`config.mk`:
```
export PLATFORM = asap7
export DESIGN_NAME = load_store_unit
export DESIGN_NICKNAME = d
export VERILOG_FILES = /design/src/rtl/load_store_unit.sv
export SDC_FILE = /design/constraint.sdc
export NUM_CORES = 1
export LEC_CHECK = 0
export ABC_AREA = 1
export ABC_CLOCK_PERIOD_IN_PS = 384
export BUFFER_PORTS_ARGS = -buffer_cell BUFx3_ASAP7_75t_R
export CAP_MARGIN = 20
export CORE_MARGIN = 1.5
export CORE_UTILIZATION = 28
export CORNER = TC
export DETAILED_ROUTE_END_ITERATION = 8
export PLACE_DENSITY = 0.46
export SETUP_SLACK_MARGIN = 15.0
export SYNTH_ARGS = -nofsm -noshare
export SYNTH_HDL_FRONTEND = slang
export SYNTH_SLANG_ARGS = --single-unit
```
`constraint.sdc`:
```
# times in ps, capacitances in fF
create_clock -name clk -period 384 [get_ports clk]
set_input_delay 57.6 -clock clk [delete_from_list [all_inputs] [get_ports clk]]
set_output_delay 57.6 -clock clk [all_outputs]
set_load 0.5 [all_outputs]
```
`src/rtl/load_store_unit.sv`:
```
// Load/store initiator for a word-organised memory: sub-word stores use read-modify-write, loads return extended lanes.
// Latency: errors 1 cycle, loads/word stores 2, sub-word stores 3, plus memory wait cycles; requests accepted only in IDLE.
module load_store_unit #(
  parameter int DEPTH_W = 6
) (
  input  logic        clk,
  input  logic        rst_n,
  input  logic        req_valid,
  output logic        req_ready,
  input  logic        req_write,
  input  logic [1:0]  req_size,
  input  logic        req_signed,
  input  logic [31:0] req_addr,
  input  logic [31:0] req_wdata,
  output logic        rsp_valid,
  output logic [31:0] rsp_rdata,
  output logic        rsp_error,
  output logic        mem_req,
  output logic        mem_we,
  output logic [1:0]  mem_read,
  output logic [31:0] mem_addr,
  output logic [31:0] mem_wdata,
  input  logic [31:0] mem_rdata,
  input  logic        mem_ack
);

  typedef enum logic [1:0] {IDLE, RD, WR, RESP} state_t;

  state_t      state;
  logic [1:0]  lane_q;
  logic [1:0]  size_q;
  logic        sgn_q;
  logic        wr_q;
  logic [15:0] wd_q;
  logic        bad;
  logic [31:0] widx;

  assign req_ready = (state == IDLE);

  always_comb begin
    bad  = (req_size == 2'd0)
         | ((req_size == 2'd2) & req_addr[0])
         | ((req_size == 2'd3) & (|req_addr[1:0]))
         | (|(req_addr >> (DEPTH_W + 2)));
    widx = {{(32 - DEPTH_W){1'b0}}, req_addr[DEPTH_W+1:2]};
  end

  function automatic logic [31:0] merge(input logic [31:0] w, input logic [1:0] ln,
                                        input logic [1:0] sz, input logic [15:0] d);
    logic [31:0] r;
    r = w;
    if (sz == 2'd1) r[{ln, 3'b000} +: 8] = d[7:0];
    else            r[{ln[1], 4'b0000} +: 16] = d;
    return r;
  endfunction

  function automatic logic [31:0] extract(input logic [31:0] w, input logic [1:0] ln,
                                          input logic [1:0] sz, input logic sg);
    logic [7:0]  b;
    logic [15:0] h;
    logic [31:0] r;
    b = w[{ln, 3'b000} +: 8];
    h = w[{ln[1], 4'b0000} +: 16];
    case (sz)
      2'd1:    r = {{24{sg & b[7]}}, b};
      2'd2:    r = {{16{sg & h[15]}}, h};
      default: r = w;
    endcase
    return r;
  endfunction

  always_ff @(posedge clk or negedge rst_n) begin
    if (!rst_n) begin
      state     <= IDLE;
      lane_q    <= 2'd0;
      size_q    <= 2'd0;
      sgn_q     <= 1'b0;
      wr_q      <= 1'b0;
      wd_q      <= 16'd0;
      mem_req   <= 1'b0;
      mem_we    <= 1'b0;
      mem_read  <= 2'd0;
      mem_addr  <= 32'd0;
      mem_wdata <= 32'd0;
      rsp_valid <= 1'b0;
      rsp_rdata <= 32'd0;
      rsp_error <= 1'b0;
    end else begin
      case (state)
        IDLE: if (req_valid) begin
          lane_q <= req_addr[1:0];
          size_q <= req_size;
          sgn_q  <= req_signed;
          wr_q   <= req_write;
          wd_q   <= req_wdata[15:0];
          if (bad) begin
            state     <= RESP;
            rsp_valid <= 1'b1;
            rsp_error <= 1'b1;
            rsp_rdata <= 32'd0;
          end else begin
            mem_req  <= 1'b1;
            mem_addr <= widx;
            if (req_write && req_size == 2'd3) begin
              state     <= WR;
              mem_we    <= 1'b1;
              mem_wdata <= req_wdata;
            end else begin
              state    <= RD;
              mem_read <= 2'd3;
            end
          end
        end
        RD: if (mem_ack) begin
          mem_read <= 2'd0;
          if (wr_q) begin
            // Sub-word store: keep the address, turn the read into the merged write.
            state     <= WR;
            mem_we    <= 1'b1;
            mem_wdata <= merge(mem_rdata, lane_q, size_q, wd_q);
          end else begin
            state     <= RESP;
            mem_req   <= 1'b0;
            mem_addr  <= 32'd0;
            rsp_valid <= 1'b1;
            rsp_error <= 1'b0;
            rsp_rdata <= extract(mem_rdata, lane_q, size_q, sgn_q);
          end
        end
        WR: if (mem_ack) begin
          state     <= RESP;
          mem_req   <= 1'b0;
          mem_we    <= 1'b0;
          mem_addr  <= 32'd0;
          mem_wdata <= 32'd0;
          rsp_valid <= 1'b1;
          rsp_error <= 1'b0;
          rsp_rdata <= 32'd0;
        end
        RESP: begin
          state     <= IDLE;
          rsp_valid <= 1'b0;
          rsp_error <= 1'b0;
          rsp_rdata <= 32'd0;
        end
        default: state <= IDLE;
      endcase
    end
  end

endmodule

```
==> results of run 1 <==
## per-layer routing
metal,vias to the layer above,track usage
M5,6,0.02913
M4,130,0.03171
M6,0,0
M1,3466,-
M2,4935,0.1713
M7,-,0
M3,392,0.1470
## stage by stage
stage / power (mW) / cell area [sq um] / hold WS (ps) / setup WS, ps
floorplan: 2.007 / 122.2 / 36.44 / 80.10
global placement: 2.328 / 138.1 / 56.59 / 40.56
detailed placement: 2.333 / 138.1 / 56.99 / 33.97
CTS: 2.523 / 141.0 / 6.817 / 30.27
global route: 2.647 / 141.8 / 2.472 / 30.69
finish: 2.516 / 141.8 / 5.333 / 32.91
## worst max-delay path, stage by stage, from the launching register on
cell,delay (ps)
DFFASRHQNx1,80
AND2x6,41
INVx3,15
OAI21x1,24
AOI21x1,28
BUFx3,25
BUFx10,24
AOI21x1,35
NOR2x2,14
## placed cells by master (no fill, tap or decap), drive strengths merged
cell and instances:
OAI21 88, BUF 244, NOR2 147, AOI22 1, TIEHI 99, AO21 93, NAND2 110, NAND3 2
OAI22 5, OA21 48, INV 137, AND2 40, TIELO 26, AO22 13, AND3 21, OA211 8
AOI21 51, AO221 2, DFFASRHQN 99, OR3 10
## flip-flops by register name, summed over array words and instances (netlist names)
name and count:
mem_wdata 32, rsp_valid 1, wd_q 16, state 2, mem_addr 6, mem_req 1
lane_q 2, mem_we 1, size_q 2, rsp_rdata 32, mem_read 1, sgn_q 1
rsp_error 1, wr_q 1
## repair_timing
item,CTS,global route
endpoints found under the setup margin,0,30
hold buffers,16,0
setup buffers,0,7
resized for setup,0,4
hold endpoints to repair,27,0
## layout make-up
cell class,instances,area [sq um],area share
clock buffers,13,1.545,0.01090
clock inverters,3,0.2333,0.001645
inverters,134,6.051,0.04266
multi-input cells,639,66.02,0.4655
flip-flops and latches,99,37.53,0.2646
well taps,150,4.374,0.03084
tie cells,125,5.468,0.03855
repair buffers,231,20.62,0.1454
## cell families (layout without fill, tap and decap cells)
group	count (synthesis)	after routing	synth area share
other	2	125	0.0007491
buffers and inverters	216	381	0.1134
DFF	99	99	0.3213
and+or+nand+nor	330	330	0.2815
AOI/OAI and AO/OA	309	309	0.2830
## worst paths after layout
path | end | slack (ps)
setup / recovery | mem_wdata[31] | 33
hold / removal | rsp_rdata[22] | 5
min in group clk | state[0] | 12
max in group asynchronous | mem_wdata[17] | 256
setup reg to reg | mem_wdata[31] | 33
hold reg to reg | rsp_rdata[0] | 56
## power by group through the flow
stage	Clock, mW	Sequential [mW]	Combinational [mW]
2_1_floorplan	0	0.553	1.45
3_3_place_gp	0	0.574	1.75
3_5_place_dp	0	0.574	1.76
4_1_cts	0.192	0.565	1.77
5_1_grt	0.202	0.572	1.87
6_report	0.185	0.563	1.77
==> flow_summary.toml, run 1 <==
[logic_synthesis]
yosysMostFrequentCell = "INVx1"
synthDominantCellAreaShare = 0.3213
synthTopCellsByCount = "INVx1 (124), NAND2x1 (107), DFFASRHQNx1 (99)"
ys_seq_area_frac = 0.3213
ys_warn_count = 1
synth_top_area_cell = "DFFASRHQNx1"
async_flop_share = 1.000
syn_avg_cell_area_sq_um = 0.1222
synth_area_sq_um = 116.8
ys.flop_type = "DFFASRHQNx1"
synth_cells = 956
synth.distinct_cells = 30
synth_seq_cells = 99
ys_top_cells_by_area = "DFFASRHQNx1 (32%), OAI21x1 (8.8%), NAND2x1 (8.0%)"

[global_route]
grt_pass1_wl_mm = 5.225
grt_pass1_vias = 8454
grt_max_degree = 39
grt_use_total = 0.07720
overflow = 0

[detailed_routing]
drc_errors = 0
dr_wl_m4_um = 271
m2_length_mm = 1.412
drt-vias-per-instance = 6.405
wl_per_cell_um = 2.509
drtPass1Iterations = 4
vias = 8929
routed-wl-m3_mm = 1.632
drtIter0Drc = 161
postRouteAntennaNets = 0
routed_wl_mm = 3.497

[finish]
layout-drive-gt1-share = 0.3368
diodes = 0
final_util = 0.3441
instances_no_fill = 1394
fillers = 2182
area_growth_pct = 21.45
layout.nets = 1343

[clock_tree]
cts_tree = "built"
cts_buffers = 9
clk_pin_slew_ps = 29
cts_buffer_depth = 2
clk_root_buffer_cell = "BUFx4"
clock_latency_ps = 71
cts_sinks = 99
htree_num_levels = 3

[pwr]
combPwrFrac = 0.703
ir_drop_v = 0.005545
clkPwrFrac = 0.074
p_seq_frac = 0.224
switching_power_mw = 1.248
p_int_mw = 1.268
power_density_nw_per_um2 = 17740
p_leak_nw = 104.2
swShare = 0.4960

[sta]
finalMaxSlewViolations = 0
rsz0062_at_grt = "false"
relSlewSlack = 0.4673
final-setup-viol-count = 0
finalCritPeriodShare = 0.9143
skew_ps = 4.875
finalHoldViolations = 0
min_period_ps = 351.1
fmax_ghz = 2.848
worst_slew_pin_slew_ps = 170.5
setup_tns_ps = 0

[floorplanning]
start_util = 0.2833
core.rowCount = 75
coreArea_sq_um = 412.3
die_x_um = 23.42
dieArea_sq_um = 548.6
die_h_um = 23.42
io_pins = 207

[critical_path]
cp.required_ps = 438
crit_path_end_kind = "register"
path_class = "reg2reg"
cp-start-kind = "register"
r2r_cells = 8
crit-reg2reg-launch = "state[0]"
crit_arrival_ps = 405
cp_max_fo = 34
startpoint = "state[0]"

[place]
hpwl_mm = 2.777
io_buffers = 180
place_congestion = 0.5770
place_inst = 1355

[flow_run]
drv_cap = 0

[run_status]
status = "complete, no violations"

[min_path]
hold_path.class = "in2async"
No activity file was read; power rests on OpenSTA's default activity.
==> inputs of run 2 (changes only) <==
ABC_CLOCK_PERIOD_IN_PS = 430   (was 384)
PLACE_DENSITY = default   (was 0.46)
clock period = 430 ps   (was 384 ps; I/O delays follow)
==> flow_summary.toml, run 2 (synthesis results as in run 1) <==
[critical_path]
crit_path_cell_trace = "AND2x4 -> NAND2x1 -> AOI21x1 -> NAND3x2 -> BUFx6f -> NOR2x1 -> NOR2x1"
cp_max_fo = 22
crit_top_cell = "NOR2x1"
cp-start-kind = "register"
crit_arrival_ps = 415
crit_buf_inv = 1
cpLargestDelayFamily = "simple AND/OR/NAND/NOR gates"
path_class = "reg2reg"
max_stage_delay_ps = 80
crit_path_end_kind = "register"
slowest_stage = "DFFASRHQNx1"
cp.required_ps = 482

[global_route]
grt_use_total = 0.07300
grt_pass1_wl_mm = 4.965
grt_pass1_vias = 8230
grt_max_degree = 77
overflow = 0

[pwr]
p_leak_nw = 100.6
p_total_mw = 2.177
combPwrFrac = 0.703
power_density_nw_per_um2 = 15650
p_seq_frac = 0.229
switching_power_mw = 1.099
clkPwrFrac = 0.068
p_int_mw = 1.078
swShare = 0.5048
ir_drop_v = 0.006454

[sta]
min_period_ps = 363.5
fmax_ghz = 2.751
setup_tns_ps = 0
whs_ps = 9.728
finalMaxSlewViolations = 0
skew_ps = 5.432
worst_slew_pin_slew_ps = 202.6
finalCritPeriodShare = 0.8453
rsz0062_at_grt = "false"
relSlewSlack = 0.3669
finalHoldViolations = 0
final-setup-viol-count = 0

[place]
placed_area_sq_um = 137.2
place_congestion = 0.5669
place_inst = 1347
hpwl_mm = 2.680
io_buffers = 180

[clock_tree]
clk_pin_slew_ps = 32
clk_root_buffer_cell = "BUFx4"
cts_sinks = 99
cts_buffer_depth = 2
clock_latency_ps = 71
cts_tree = "built"
postCtsResizedCells = 0
cts_buffers = 9
htree_num_levels = 3
cts_setup_buffers = 0

[detailed_routing]
postRouteAntennaNets = 0
vias = 8990
drtPass1Iterations = 4
drt-vias-per-instance = 6.562
wl_per_cell_um = 2.440
drtIter0Drc = 161
routed_wl_mm = 3.343
drc_errors = 0

[floorplanning]
die_h_um = 23.42
start_util = 0.2833
die_x_um = 23.42
core.rowCount = 75
io_pins = 207
dieArea_sq_um = 548.6
coreArea_sq_um = 412.3

[finish]
diodes = 0
instances_no_fill = 1370
final_common_cell = "BUFx3"
layout-drive-gt1-share = 0.3230
layout.nets = 1319
fillers = 2072
area_growth_pct = 19.16
multiInputGateArea_sq_um = 65.93
finalInstanceArea_sq_um = 139.2
layout_common_cells = "BUFx3 (194), INVx1 (123), NAND2x1 (107)"
register_area_sq_um = 37.53
largestRegisters = "mem_wdata x32, rsp_rdata x32, wd_q x16"

[min_path]
hold_path.class = "in2reg"

[flow_run]
drv_cap = 0

[run_status]
status = "complete, no violations"
## run 2: cell count changes in the layout (fill, tap and decap cells not counted), moves of 2 or more
cell and change:
BUFx8 -2, BUFx3 -14, BUFx2 -7, BUFx10 -2
## run 2: stage by stage
step | worst slack (ps) | util
6_report | 66.53 | 0.3376
5_1_grt | 55.51 | 0.3376
4_1_cts | 77.97 | 0.3369
3_5_place_dp | 79.00 | 0.3328
3_3_place_gp | 81.85 | 0.3328
2_1_floorplan | 126.1 | -
## run 2: power groups by stage
| stage | clock (mW) | sequential [mW] | combinational, mW |
|---|---|---|---|
| 2_1_floorplan | 0 | 0.494 | 1.30 |
| 3_3_place_gp | 0 | 0.508 | 1.54 |
| 3_5_place_dp | 0 | 0.509 | 1.54 |
| 4_1_cts | 0.151 | 0.500 | 1.54 |
| 5_1_grt | 0.159 | 0.507 | 1.62 |
| 6_report | 0.148 | 0.500 | 1.53 |
## run 2: repair_timing
action	4_1_cts	5_1_grt
endpoints found under the setup margin	0	0
hold buffers	3	4
endpoints found under the hold margin	25	4
## run 2: metal layers
layer	global-route usage	wire length, um	up-vias
M1	-	-	3418
M2	0.1575	1270	4921
M3	0.1403	1555	519
M4	0.03234	340	128
M5	0.02841	176	4
M6	0	0	0
M7	0	0	-
## run 2: layout make-up
| cell class | count | area share |
|---|---|---|
| clock inverter | 4 | 0.002305 |
| multi-input combinational | 639 | 0.4738 |
| tap | 150 | 0.03143 |
| timing repair buffer | 207 | 0.1319 |
| sequential | 99 | 0.2697 |
| tie | 125 | 0.03929 |
| clock buffer | 12 | 0.008172 |
| inverter | 134 | 0.04348 |
## run 2: worst paths after layout
check                              start       endpoint  slack, ps  cells after the start
hold / removal             req_wdata[15]       wd_q[15]         10                      2
setup reg to reg                state[1]  mem_wdata[16]         67                      7
max in group asynchronous          rst_n       wd_q[11]        293                      3
setup / recovery                state[1]  mem_wdata[16]         67                      7
min in group asynchronous          rst_n   mem_wdata[0]         11                      2
hold reg to reg            rsp_rdata[14]  rsp_rdata[14]         55                      1
